### config.mk
export PLATFORM = ihp-sg13g2
export DESIGN_NAME = decoder_output_streamer
export DESIGN_NICKNAME = d
export VERILOG_FILES = /design/src/rtl/decoder_pkg.sv /design/src/rtl/decoder_output_streamer_fifo.sv /design/src/rtl/decoder_output_streamer.sv
export SDC_FILE = /design/constraint.sdc
export NUM_CORES = 1
export LEC_CHECK = 0
export BUFFER_PORTS_ARGS = -buffer_cell sg13g2_buf_2
export CAP_MARGIN = 10
export CORE_ASPECT_RATIO = 0.7
export CORE_MARGIN = 30
export CORE_UTILIZATION = 40
export DETAILED_ROUTE_END_ITERATION = 6
export PLACE_DENSITY_LB_ADDON = 0.15
export SYNTH_ARGS = -nofsm -noshare
export SYNTH_HDL_FRONTEND = slang
export SYNTH_SLANG_ARGS = --single-unit
### constraint.sdc
create_clock -name clk -period 3.2 [get_ports clk]
set_input_delay 0 -clock clk [delete_from_list [all_inputs] [get_ports clk]]
set_output_delay 0 -clock clk [all_outputs]
set_load 0.05 [all_outputs]
### src/rtl/decoder_pkg.sv
// Shared types and helpers for decoder output paths: data widths, streamer state
// encoding and the signed fixed-point to 8-bit pixel conversion.
package decoder_pkg;

    localparam int INTEGER_W  = 10;
    localparam int FRACTION_W = 10;
    localparam int DATA_W     = INTEGER_W + FRACTION_W;
    localparam int PIX_W      = 8;
    // Working width for the conversion; must cover data width + 8 for any instance.
    localparam int WIDE_W     = 48;

    localparam logic signed [WIDE_W-1:0] PIX_MAX = 255;
    localparam logic signed [WIDE_W-1:0] PIX_ONE = 1;

    typedef enum logic [1:0] {
        IDLE  = 2'd0,
        FETCH = 2'd1,
        DRAIN = 2'd2,
        DONE  = 2'd3
    } state_t;

    // Negative values clamp to black; otherwise scale by 255 with round-half-up and saturate.
    function automatic logic [PIX_W-1:0] fixed_to_pixel(input logic signed [WIDE_W-1:0] v,
                                                        input int frac_w);
        logic signed [WIDE_W-1:0] half;
        logic signed [WIDE_W-1:0] acc;
        half = PIX_ONE <<< (frac_w - 1);
        acc  = (v * PIX_MAX + half) >>> frac_w;
        if (v[WIDE_W-1]) begin
            return '0;
        end
        if (acc > PIX_MAX) begin
            return '1;
        end
        return acc[PIX_W-1:0];
    endfunction

endpackage

### src/rtl/decoder_output_streamer_fifo.sv
// stream_fifo: synchronous first-word-fall-through FIFO with occupancy count.
// Head word is visible on rd_data whenever empty is low.
module stream_fifo #(
    parameter  int WIDTH = 8,
    parameter  int DEPTH = 4,
    localparam int CNT_W = $clog2(DEPTH + 1),
    localparam int PTR_W = (DEPTH > 1) ? $clog2(DEPTH) : 1
) (
    input  logic             clk,
    input  logic             reset,
    input  logic             wr_en,
    input  logic [WIDTH-1:0] wr_data,
    input  logic             rd_en,
    output logic [WIDTH-1:0] rd_data,
    output logic             empty,
    output logic             full,
    output logic [CNT_W-1:0] count
);

    localparam logic [PTR_W-1:0] LAST_PTR = PTR_W'(DEPTH - 1);

    logic [WIDTH-1:0] mem [DEPTH];
    logic [PTR_W-1:0] wr_ptr;
    logic [PTR_W-1:0] rd_ptr;
    logic             do_wr;
    logic             do_rd;

    function automatic logic [PTR_W-1:0] ptr_inc(input logic [PTR_W-1:0] p);
        return (p == LAST_PTR) ? '0 : p + 1'b1;
    endfunction

    assign empty   = (count == '0);
    assign full    = (count == CNT_W'(DEPTH));
    assign do_rd   = rd_en && !empty;
    // A full FIFO may still take a write when the head leaves on the same edge.
    assign do_wr   = wr_en && (!full || do_rd);
    assign rd_data = mem[rd_ptr];

    always_ff @(posedge clk or posedge reset) begin
        if (reset) begin
            wr_ptr <= '0;
            rd_ptr <= '0;
            count  <= '0;
        end else begin
            if (do_wr) wr_ptr <= ptr_inc(wr_ptr);
            if (do_rd) rd_ptr <= ptr_inc(rd_ptr);
            if (do_wr && !do_rd)      count <= count + 1'b1;
            else if (do_rd && !do_wr) count <= count - 1'b1;
        end
    end

    always_ff @(posedge clk) begin
        if (do_wr) mem[wr_ptr] <= wr_data;
    end

endmodule

### src/rtl/decoder_output_streamer.sv
// Reads the final decoder layer's output BRAM in address order, converts each value
// to an 8-bit pixel and streams it over valid/ready. ROW_LAST_EN adds a pix_last row marker.
module decoder_output_streamer
    import decoder_pkg::*;
#(
    parameter int integer_width  = 10,
    parameter int fraction_width = 10,
    parameter int img_width      = 28,
    parameter int img_height     = 28,
    parameter int addr_width     = 13,
    parameter int read_latency   = 2,
    parameter int fifo_depth     = 4
) (
    input  logic                                    clk,
    input  logic                                    reset,
    input  logic                                    layer_done,
    output logic [addr_width-1:0]                   bram_address,
    output logic                                    bram_enable,
    input  logic [integer_width+fraction_width-1:0] bram_data,
    output logic [PIX_W-1:0]                        pix_data,
    output logic                                    pix_valid,
    input  logic                                    pix_ready,
`ifdef ROW_LAST_EN
    output logic                                    pix_last,
`endif
    output logic                                    frame_done
);

    localparam int TOTAL = img_width * img_height;
    localparam int CNT_W = $clog2(fifo_depth + 1);
    localparam logic [addr_width-1:0] LAST_ADDR = addr_width'(TOTAL - 1);
`ifdef ROW_LAST_EN
    localparam int FIFO_W = PIX_W + 1;
    localparam int COL_W  = (img_width > 1) ? $clog2(img_width) : 1;
    localparam logic [COL_W-1:0] LAST_COL = COL_W'(img_width - 1);
`else
    localparam int FIFO_W = PIX_W;
`endif

    state_t                  state;
    state_t                  state_nxt;
    logic [addr_width-1:0]   rd_addr;
    logic [read_latency-1:0] rd_vld_p;
    int                      inflight;
    logic                    issue;
    logic                    capture;
    logic                    pop;
    logic [PIX_W-1:0]        cap_pix;
    logic [FIFO_W-1:0]       fifo_wr_data;
    logic [FIFO_W-1:0]       fifo_rd_data;
    logic [CNT_W-1:0]        fifo_count;
    logic                    fifo_empty;
    logic                    fifo_full;

    // Credit rule: every issued read already owns a FIFO slot, so capture never overflows.
    always_comb begin
        inflight = $countones(rd_vld_p);
        issue    = (state == FETCH) && ((int'(fifo_count) + inflight) < fifo_depth);
    end

    assign capture = rd_vld_p[read_latency-1];
    assign pop     = pix_valid && pix_ready;

    always_comb begin
        state_nxt = state;
        case (state)
            IDLE:    if (layer_done) state_nxt = FETCH;
            FETCH:   if (issue && (rd_addr == LAST_ADDR)) state_nxt = DRAIN;
            // Enter DONE on the edge that pops the last pixel so frame_done follows it directly.
            DRAIN:   if ((inflight == 0) &&
                         (fifo_empty || ((fifo_count == CNT_W'(1)) && pop))) state_nxt = DONE;
            DONE:    state_nxt = DONE;
            default: state_nxt = IDLE;
        endcase
    end

    always_ff @(posedge clk or posedge reset) begin
        if (reset) begin
            state    <= IDLE;
            rd_addr  <= '0;
            rd_vld_p <= '0;
        end else begin
            state <= state_nxt;
            if (state == IDLE) rd_addr <= '0;
            else if (issue)    rd_addr <= rd_addr + 1'b1;
            rd_vld_p[0] <= issue;
            for (int i = 1; i < read_latency; i++) begin
                rd_vld_p[i] <= rd_vld_p[i-1];
            end
        end
    end

    assign cap_pix = fixed_to_pixel(WIDE_W'(signed'(bram_data)), fraction_width);

`ifdef ROW_LAST_EN
    logic [COL_W-1:0] col;

    always_ff @(posedge clk or posedge reset) begin
        if (reset) begin
            col <= '0;
        end else if (state == IDLE) begin
            col <= '0;
        end else if (capture) begin
            col <= (col == LAST_COL) ? '0 : col + 1'b1;
        end
    end

    assign fifo_wr_data = {(col == LAST_COL), cap_pix};
    assign pix_last     = !fifo_empty && fifo_rd_data[PIX_W];
`else
    assign fifo_wr_data = cap_pix;
`endif

    stream_fifo #(
        .WIDTH (FIFO_W),
        .DEPTH (fifo_depth)
    ) u_fifo (
        .clk     (clk),
        .reset   (reset),
        .wr_en   (capture),
        .wr_data (fifo_wr_data),
        .rd_en   (pop),
        .rd_data (fifo_rd_data),
        .empty   (fifo_empty),
        .full    (fifo_full),
        .count   (fifo_count)
    );

    assign bram_enable  = issue;
    assign bram_address = rd_addr;
    assign pix_valid    = !fifo_empty;
    assign pix_data     = fifo_empty ? '0 : fifo_rd_data[PIX_W-1:0];
    assign frame_done   = (state == DONE);

    fifo_overflow_chk: assert property (@(posedge clk) disable iff (reset)
        !(capture && fifo_full && !pop));

endmodule
==> results of run 1 <==
-- registers in the layout, indices dropped and copies added (netlist names) --
signal         count
u_fifo.mem        32
bram_address      13
u_fifo.count       3
rd_vld_p           2
state              2
u_fifo.rd_ptr      2
u_fifo.wr_ptr      2
-- per-stage QoR --
step                hold WS (ns)  setup TNS [ns]  cells
CTS                       0.0678               0   1527
detailed placement         0.217        -0.00202   1518
floorplan                  0.162               0   1489
finish                    0.0772               0   1552
global route              0.0753         -0.0412   1552
global placement           0.217               0   1518
-- where the power goes --
| part | switching [mW] | internal [mW] |
|---|---|---|
| registers | 0.121 | 1.35 |
| logic | 2.26 | 1.52 |
| clock network | 0.160 | 0.207 |
-- worst max-delay path, delay by kind of cell --
family | cells | cell delay, ns
AO/OA/AOI/OAI | 8 | 1.23
AND/OR/NAND/NOR | 5 | 0.71
buffers and inverters | 4 | 0.53
multiplexers | 3 | 0.51
-- area by class of cell --
type	count	share of cell area, %
inverter	43	1.32
multi-input combinational	1185	70.8
clock buffer	9	1.19
tie	32	1.30
sequential	56	15.3
timing repair buffer	227	10.0
-- Yosys cell counts, drive strengths merged, types with 15 or more instances --
library cell	instances	share of area [%]
nor2	131	5.5
and2	46	2.4
or3	15	1.1
a22oi	38	2.4
nor4	19	1.3
nor3	42	2.5
nand2	133	5.6
a21oi	97	5.2
inv	43	1.4
xor2	54	4.5
mux2	26	2.7
nor2b	35	1.9
nand2b	41	2.2
o21ai	156	8.2
xnor2	139	12
nand4	22	1.4
dfrbpq	56	16
a221oi	45	3.8
nand3	56	2.9
buf	173	9.7
or2	19	1.0
a21o	30	2.2
-- worst paths after layout --
path / endpoint / slack, ns / cells past startpoint
setup reg to reg: bram_address[12]$_DFFE_PP0P_ / 1.07 / 11
max in group asynchronous: rd_vld_p[1]$_DFF_PP0_ / 2.82 / 3
hold reg to reg: rd_vld_p[1]$_DFF_PP0_ / 0.22 / 0
hold / removal: state[0]$_DFFE_PP0P_ / 0.08 / 3
min in group asynchronous: bram_address[4]$_DFFE_PP0P_ / 0.09 / 2
setup / recovery: u_fifo.mem[3][6]$_DFFE_PP_ / 0.25 / 20
-- cell families (layout without fill, tap and decap cells) --
group,after synthesis,count (layout)
other,1,32
muxes,35,35
AOI/OAI and AO/OA,366,366
and+or+nand+nor,591,591
DFF,56,56
xor gates and xnor gates,193,193
buffers and inverters,216,279
-- repair_timing --
item,in CTS,in global routing
endpoints found under the setup margin,0,32
gates resized for setup,0,11
setup buffers,0,25
hold buffers,0,0
hold endpoints to repair,0,0
-- metal layers --
| layer | vias up | part of all wire (%) | track usage (%) |
|---|---|---|---|
| Metal1 | 5195 | - | - |
| Metal2 | 4411 | 45 | 13.7 |
| Metal3 | 144 | 53 | 13.6 |
| Metal4 | 0 | 1.5 | 0 |
| Metal5 | - | 0 | 0 |
==> impl_metrics.py, run 1 <==
metrics = {
    "outcome": {
        "status": "complete, no violations",
    },
    "layout": {
        "nets": 1578,
        "nFillCells": 2778,
        "area_growth_syn_to_layout_pct": 3.41,
        "register_area_sq_um": 2740,
        "drive_above_1_share_pct": 6.70,
        "postLayoutCellArea_sq_um": 17900,
        "multi_input_area_sq_um": 12700,
        "layout_common_cells": "buf_1, o21ai_1, xnor2_1, nor2_1, nand2_1",
        "final_common_cell": "buf_1",
        "fin_util_pct": 42.4,
        "diodes": 0,
    },
    "worst_setup_path": {
        "worst-path-max-fanout": 8,
        "worstSetupEndpointType": "flop",
        "critPathLaunchType": "input port",
        "crit_arrival_ns": 3.00,
        "required_ns": 3.25,
        "rr_startpoint": "u_fifo.count[0]$_DFFE_PP0P_",
        "cp-startpoint": "bram_data[11]",
        "critPathSlowestCell": "a221oi_1",
        "path_cells": "buf_2 -> buf_2 -> buf_2 -> o21ai_1 -> a221oi_1 -> a21oi_1 -> a22oi_1 -> mux2_1 -> a21o_1 -> a221oi_1 -> nor2_2 -> mux2_1 -> o21ai_1 -> nand4_1 -> nor3_1 -> mux2_1 -> nand4_1 -> buf_4 -> nor3_2 -> o21ai_1",
        "critPathKind": "in2reg",
        "max_stage_delay_ns": 0.31,
    },
    "clock_tree": {
        "cts_sinks": 56,
        "clk_pin_slew_worst_paths_ns": 0.03,
        "clock_path_buffers": 2,
        "htree_levels": 3,
        "cts_tree": "built",
        "clk_latency_ns": 0.18,
        "root_buffer": "buf_8",
        "numCtsBuffers": 9,
    },
    "power_and_ir_drop": {
        "total_power_mw": 5.63,
        "p_leak_nw": 1570,
        "ir_drop_mv": 6.02,
        "p_per_area_nw_per_um2": 315,
    },
    "drt": {
        "drc": 0,
        "wl_per_cell_um": 24.9,
        "wl_metal4_um": 590,
        "drt_iter0_markers": 481,
        "metal2_length_mm": 17.4,
        "viasPerCell": 6.28,
        "finalWirelength_mm": 38.6,
        "routed-wl-metal3_mm": 20.7,
        "dr.pass1.iters": 5,
        "postRouteAntennaNets": 0,
        "vias": 9750,
    },
    "place": {
        "port_buffers": 47,
        "dp_hpwl_mm": 31.8,
        "place_ws_ns": -0.00158,
        "gp_congestion": 0.494,
        "placed_area_sq_um": 17400,
    },
    "synthesis": {
        "synth_mux_area_share_pct": 4.71,
        "yosys_warnings": 1,
        "synth_xor_area_share_pct": 16.2,
        "synth_compound_area_share_pct": 21.7,
        "yosysSeqAreaShare_pct": 15.9,
        "syn-instance-count": 1458,
        "synth_comb_area_leader": "simple AND/OR/NAND/NOR gates",
        "syn_area_sq_um": 17300,
        "synthSimpleGateAreaFrac_pct": 30.4,
        "syn_avg_cell_area_sq_um": 11.9,
        "ys_ff_latch": 56,
        "yosysUniqueCellTypes": 39,
        "ys.flop_type": "dfrbpq_1",
    },
    "sta": {
        "slew_headroom_pct": 80.8,
        "post-route-period-util_pct": 92.2,
        "worstMarginPinSlew_ns": 0.482,
        "finalWorstSetupSlack_ns": 0.249,
        "fin_worst_skew_ns": 0.00270,
        "fin_crit_ns": 2.95,
        "drv_slew": 0,
        "finalSetupViolations": 0,
        "max_freq_mhz": 339,
        "hold_viol": 0,
        "fanout_violations": 0,
    },
    "hold_path": {
        "hold_path.class": "in2reg",
        "min_from": "layer_done",
    },
    "grt": {
        "grt-ovfl-total": 0,
        "grt_start_max_net_pins": 9,
        "global_route.usage.total_pct": 6.84,
        "grt_pass1_vias": 10020,
        "grt_pass1_wl_mm": 60.6,
        "antenna_found_initial": 0,
    },
    "floorplanning": {
        "nWellTaps": 0,
        "die_h_um": 234,
        "rows": 45,
        "die_area_sq_um": 72200,
        "start_util_pct": 41.0,
        "die_x_um": 309,
        "core_area_sq_um": 42200,
        "io_pins": 48,
    },
    "run": {
        "maxCapViolCount": 0,
    },
}
No activity file was read; power rests on OpenSTA's default activity.
==> inputs of run 2 (changes only) <==
CORE_ASPECT_RATIO = 2   (was 0.7)
==> impl_metrics.py, run 2 (synthesized netlist as in run 1, its figures left out) <==
metrics = {
    "layout": {
        "final_common_cell": "buf_1",
        "postLayoutCellArea_sq_um": 18300,
        "fin_util_pct": 42.9,
        "layout_common_cells": "buf_1, o21ai_1, xnor2_1, nand2_1, nor2_1",
        "nets": 1606,
        "drive_above_1_share_pct": 6.96,
        "area_growth_syn_to_layout_pct": 5.64,
        "largest_reg_flops": 32,
        "diodes": 0,
        "regMostFlops": "u_fifo.mem",
    },
    "sta": {
        "drv_slew": 0,
        "max_freq_mhz": 339,
        "worstMarginPinSlew_ns": 0.482,
        "post-route-period-util_pct": 92.2,
        "slew_headroom_pct": 80.8,
        "fin_worst_skew_ns": 0.00300,
        "finalSetupViolations": 0,
        "fin_crit_ns": 2.95,
        "fanout_violations": 0,
        "holdWs_ns": 0.103,
        "hold_viol": 0,
    },
    "drt": {
        "finalWirelength_mm": 42.2,
        "viasPerCell": 6.58,
        "dr.pass1.iters": 5,
        "postRouteAntennaNets": 0,
        "drt_iter0_markers": 678,
        "drc": 0,
        "vias": 10404,
        "wl_per_cell_um": 26.7,
    },
    "power_and_ir_drop": {
        "clock_power_share_pct": 10.1,
        "total_power_mw": 5.99,
        "ir_drop_mv": 5.55,
        "p_leak_nw": 1570,
        "power_switching_mw": 2.65,
        "power_frac_comb_pct": 65.2,
        "p_int_mw": 3.33,
        "p_sw_share_pct": 44.3,
        "p_per_area_nw_per_um2": 328,
        "seqPwrFrac_pct": 24.7,
    },
    "grt": {
        "grt_pass1_vias": 9677,
        "grt-ovfl-total": 0,
        "grt_start_max_net_pins": 9,
        "global_route.usage.total_pct": 7.57,
        "antenna_found_initial": 0,
        "grt_pass1_wl_mm": 65.1,
    },
    "hold_path": {
        "hold_path.class": "in2reg",
    },
    "place": {
        "port_buffers": 47,
        "dp_hpwl_mm": 36.1,
        "gp_congestion": 0.487,
        "placed_area_sq_um": 17600,
    },
    "outcome": {
        "status": "complete, no violations",
    },
    "floorplanning": {
        "die_area_sq_um": 73300,
        "start_util_pct": 40.6,
        "nWellTaps": 0,
        "io_pins": 48,
        "die_h_um": 354,
        "rows": 77,
        "die_x_um": 207,
        "core_area_sq_um": 42600,
    },
    "worst_setup_path": {
        "crit_arrival_ns": 2.99,
        "critPathKind": "in2reg",
        "worstSetupEndpointType": "flop",
        "required_ns": 3.24,
        "max_stage_delay_ns": 0.21,
        "critPathLaunchType": "input port",
        "path_cells": "buf_2 -> xnor2_1 -> buf_1 -> xnor2_1 -> o21ai_1 -> buf_1 -> a221oi_1 -> a21oi_1 -> nand3_1 -> xnor2_1 -> xnor2_1 -> or3_1 -> mux2_1 -> nor4_2 -> a221oi_1 -> nor4_1 -> nand4_1 -> buf_4 -> nor3_2 -> o21ai_1",
        "cpMostUsedCell": "xnor2_1",
        "worst-path-max-fanout": 8,
        "critPathSlowestCell": "o21ai_1",
    },
    "clock_tree": {
        "cts_sinks": 56,
        "htree_levels": 3,
        "clock_path_buffers": 2,
        "clk_pin_slew_worst_paths_ns": 0.02,
        "clk_latency_ns": 0.16,
        "root_buffer": "buf_16",
        "cts_tree": "built",
        "numCtsBuffers": 9,
    },
    "run": {
        "maxCapViolCount": 0,
    },
}
[run 2: changes by cell type in the layout (fill, tap and decap cells not counted), moves of 2 or more]
cell and delta:
buf_1 +17, buf_2 +10, buf_4 +2, buf_8 -10, buf_16 +9
[run 2: metal layers]
metal	up-vias	global-route usage, %	routed length, um
Metal4	0	1.17	4390
Metal2	4700	22.6	24900
Metal1	5275	-	-
Metal3	429	8.03	12900
Metal5	-	0	0
[run 2: final cells by class]
| cell class | count | area, sq um |
|---|---|---|
| clock buffer | 9 | 408 |
| sequential | 56 | 2740 |
| tie | 32 | 232 |
| inverter | 43 | 236 |
| timing repair buffer | 255 | 2010 |
| multi-input combinational | 1185 | 12600 |
| fill | 2863 | 24300 |
[run 2: critical path: cells and delay by family]
| kind | cells | cell delay (ns) |
|---|---|---|
| AND/OR/NAND/NOR | 6 | 1.02 |
| AO/OA/AOI/OAI | 5 | 0.66 |
| XOR/XNOR | 4 | 0.58 |
| buffers and inverters | 4 | 0.57 |
| multiplexers | 1 | 0.16 |
[run 2: worst paths after layout]
check                                                     to  cells past startpoint  slack [ns]                   startpoint
worst max-delay path              u_fifo.mem[1][4]$_DFFE_PP_                     20        0.25                bram_data[11]
worst min-delay path                    state[0]$_DFFE_PP0P_                      3        0.10                   layer_done
worst max register to register  bram_address[12]$_DFFE_PP0P_                     12        0.87  u_fifo.count[0]$_DFFE_PP0P_
worst min register to register         rd_vld_p[1]$_DFF_PP0_                      0        0.22        rd_vld_p[0]$_DFF_PP0_
max in group asynchronous       bram_address[11]$_DFFE_PP0P_                      5        2.31                        reset
min in group asynchronous       u_fifo.rd_ptr[0]$_DFFE_PP0P_                      2        0.13                        reset
[run 2: timing repair]
| action | in CTS | in global routing |
|---|---|---|
| hold buffers | 0 | 0 |
| setup endpoints to repair | 0 | 32 |
| setup buffers | 0 | 24 |
| resized for setup | 0 | 6 |
[run 2: power groups by stage]
stage	clock (mW)	sequential, mW	combinational (mW)
floorplan	0	1.49	2.95
global placement	0	1.48	3.88
detailed placement	0	1.49	3.87
CTS	0.618	1.48	3.89
global route	0.640	1.51	4.33
finish	0.605	1.48	3.91
[run 2: stage by stage]
stage	worst slack [ns]	TNS (ns)	std cells
after floorplan	0.585	0	1489
after global placement	-0.00354	-0.00354	1547
after detailed placement	0.0408	0	1547
after CTS	0.202	0	1556
after global routing	-0.0261	-0.0470	1580
final	0.250	0	1580
==> inputs of run 3 (changes only) <==
SETUP_SLACK_MARGIN = 0.5   (was default)
==> impl_metrics.py, run 3 (synthesized netlist as in run 1, its figures left out) <==
metrics = {
    "outcome": {
        "status": "complete, no violations",
    },
    "drt": {
        "dr.pass1.iters": 4,
        "wl_per_cell_um": 25.3,
        "viasPerCell": 6.37,
        "drt_iter0_markers": 875,
        "postRouteAntennaNets": 0,
        "finalWirelength_mm": 45.0,
        "drc": 0,
        "vias": 11313,
    },
    "clock_tree": {
        "root_buffer": "buf_16",
        "cts_tree": "built",
        "cts_sinks": 56,
        "clk_latency_ns": 0.16,
        "cts_hold_buf": 0,
        "clock_path_buffers": 2,
        "htree_levels": 3,
        "numCtsBuffers": 9,
        "clk_pin_slew_worst_paths_ns": 0.02,
    },
    "power_and_ir_drop": {
        "power_frac_comb_pct": 68.8,
        "clock_power_share_pct": 9.0,
        "p_sw_share_pct": 43.2,
        "ir_drop_mv": 7.95,
        "total_power_mw": 6.68,
        "p_leak_nw": 1460,
        "power_switching_mw": 2.89,
        "seqPwrFrac_pct": 22.1,
        "p_per_area_nw_per_um2": 322,
        "p_int_mw": 3.79,
    },
    "worst_setup_path": {
        "crit_end": "u_fifo.mem[2][5]$_DFFE_PP_",
        "r2r.worst_path.cells": 12,
        "r2r-end": "bram_address[12]$_DFFE_PP0P_",
        "worst-path-max-fanout": 8,
        "max_stage_delay_ns": 0.22,
        "required_ns": 3.24,
        "ff2ff_setup_slack_ns": 0.87,
        "worstSetupEndpointType": "flop",
        "rr_startpoint": "u_fifo.count[0]$_DFFE_PP0P_",
        "cp-startpoint": "bram_data[13]",
        "critPathSlowestCell": "a22oi_1",
        "crit_arrival_ns": 2.80,
        "critPathKind": "in2reg",
        "cpMostUsedCell": "buf_1",
        "critPathLaunchType": "input port",
    },
    "sta": {
        "drv_slew": 0,
        "max_freq_mhz": 362,
        "finalSetupViolations": 0,
        "holdWs_ns": 0.104,
        "post-route-period-util_pct": 86.4,
        "rsz0062_at_grt": "yes",
        "setup-tns-final_ns": 0,
        "fin_crit_ns": 2.77,
        "slew_headroom_pct": 80.8,
        "hold_viol": 0,
        "fanout_violations": 0,
        "fin_worst_skew_ns": 0.00260,
        "worstMarginPinSlew_ns": 0.482,
    },
    "layout": {
        "largest_reg_flops": 32,
        "final_common_cell": "buf_1",
        "layout_common_cells": "buf_1, o21ai_1, xnor2_1, buf_2",
        "area_growth_syn_to_layout_pct": 19.8,
        "fin_util_pct": 48.6,
        "drive_above_1_share_pct": 14.6,
        "postLayoutCellArea_sq_um": 20700,
        "nets": 1803,
        "diodes": 0,
        "regMostFlops": "u_fifo.mem",
    },
    "place": {
        "port_buffers": 47,
        "gp_congestion": 0.487,
        "dp_hpwl_mm": 36.1,
        "placed_area_sq_um": 17600,
    },
    "grt": {
        "grt_start_max_net_pins": 9,
        "grt_pass1_vias": 10230,
        "antenna_found_initial": 0,
        "grt-ovfl-total": 0,
        "global_route.usage.total_pct": 7.84,
        "grt_pass1_wl_mm": 67.9,
    },
    "floorplanning": {
        "die_x_um": 207,
        "die_area_sq_um": 73300,
        "nWellTaps": 0,
        "io_pins": 48,
        "core_area_sq_um": 42600,
        "start_util_pct": 40.6,
        "die_h_um": 354,
        "rows": 77,
    },
    "hold_path": {
        "min_from": "layer_done",
        "hold_path.class": "in2reg",
    },
    "run": {
        "maxCapViolCount": 0,
    },
}
-- run 3: cell types whose count changed in the layout (fill, tap and decap cells not counted), moves of 6 or more --
cell / change
a21oi_1: -11
a21oi_2: +11
buf_1: +103
buf_16: +7
buf_2: +56
buf_4: +11
buf_8: +20
inv_1: -6
nand2_1: -7
nand2_2: +7
nor2b_1: -6
nor2b_2: +6
-- run 3: layout make-up --
| cell class | count | area (sq um) |
|---|---|---|
| Clock buffer | 9 | 408 |
| Fill cell | 2725 | 21900 |
| Inverter | 43 | 250 |
| Multi-Input combinational cell | 1185 | 12900 |
| Sequential cell | 56 | 2740 |
| Tie cell | 32 | 232 |
| Timing Repair Buffer | 452 | 4210 |
-- run 3: repair_timing --
item | in CTS | in global routing
resized for setup | 93 | 87
setup endpoints to repair | 32 | 32
setup buffers | 131 | 90
pin swaps | 114 | 144
gates cloned | 0 | 0
-- run 3: stage by stage --
stage	setup WS (ns)	std cells
after floorplan	0.585	1489
after global placement	-0.00354	1547
after detailed placement	0.0408	1547
after CTS	0.502	1687
after global routing	0.211	1777
final	0.434	1777
-- run 3: worst min path at each step --
stage                            end  slack [ns]  depth (start not counted)
2_1_floorplan   state[0]$_DFFE_PP0P_        0.16                          2
3_3_place_gp   rd_vld_p[1]$_DFF_PP0_        0.21                          0
3_5_place_dp   rd_vld_p[1]$_DFF_PP0_        0.22                          0
4_1_cts         state[0]$_DFFE_PP0P_        0.10                          3
5_1_grt         state[0]$_DFFE_PP0P_        0.11                          3
6_report        state[0]$_DFFE_PP0P_        0.10                          3
-- run 3: critical path: cells and delay by family --
family                    cells  cell delay [ns]
buffers and inverters        11             0.90
muxes                         2             0.26
xor gates and xnor gates      2             0.31
and+or+nand+nor               4             0.44
AOI/OAI and AO/OA             6             0.88
-- run 3: power by group through the flow --
stage / sequential (mW) / combinational, mW / clock [mW]
global placement: 1.48 / 3.88 / 0
global route: 1.51 / 5.04 / 0.640
CTS: 1.48 / 4.25 / 0.618
finish: 1.48 / 4.59 / 0.604
floorplan: 1.49 / 2.95 / 0
detailed placement: 1.49 / 3.87 / 0
-- run 3: per-layer routing --
metal	up-vias	track usage (%)	wire length, um
Metal4	2	1.34	5400
Metal3	558	8.26	13600
Metal2	5088	23.4	26000
Metal5	-	0	4
Metal1	5665	-	-
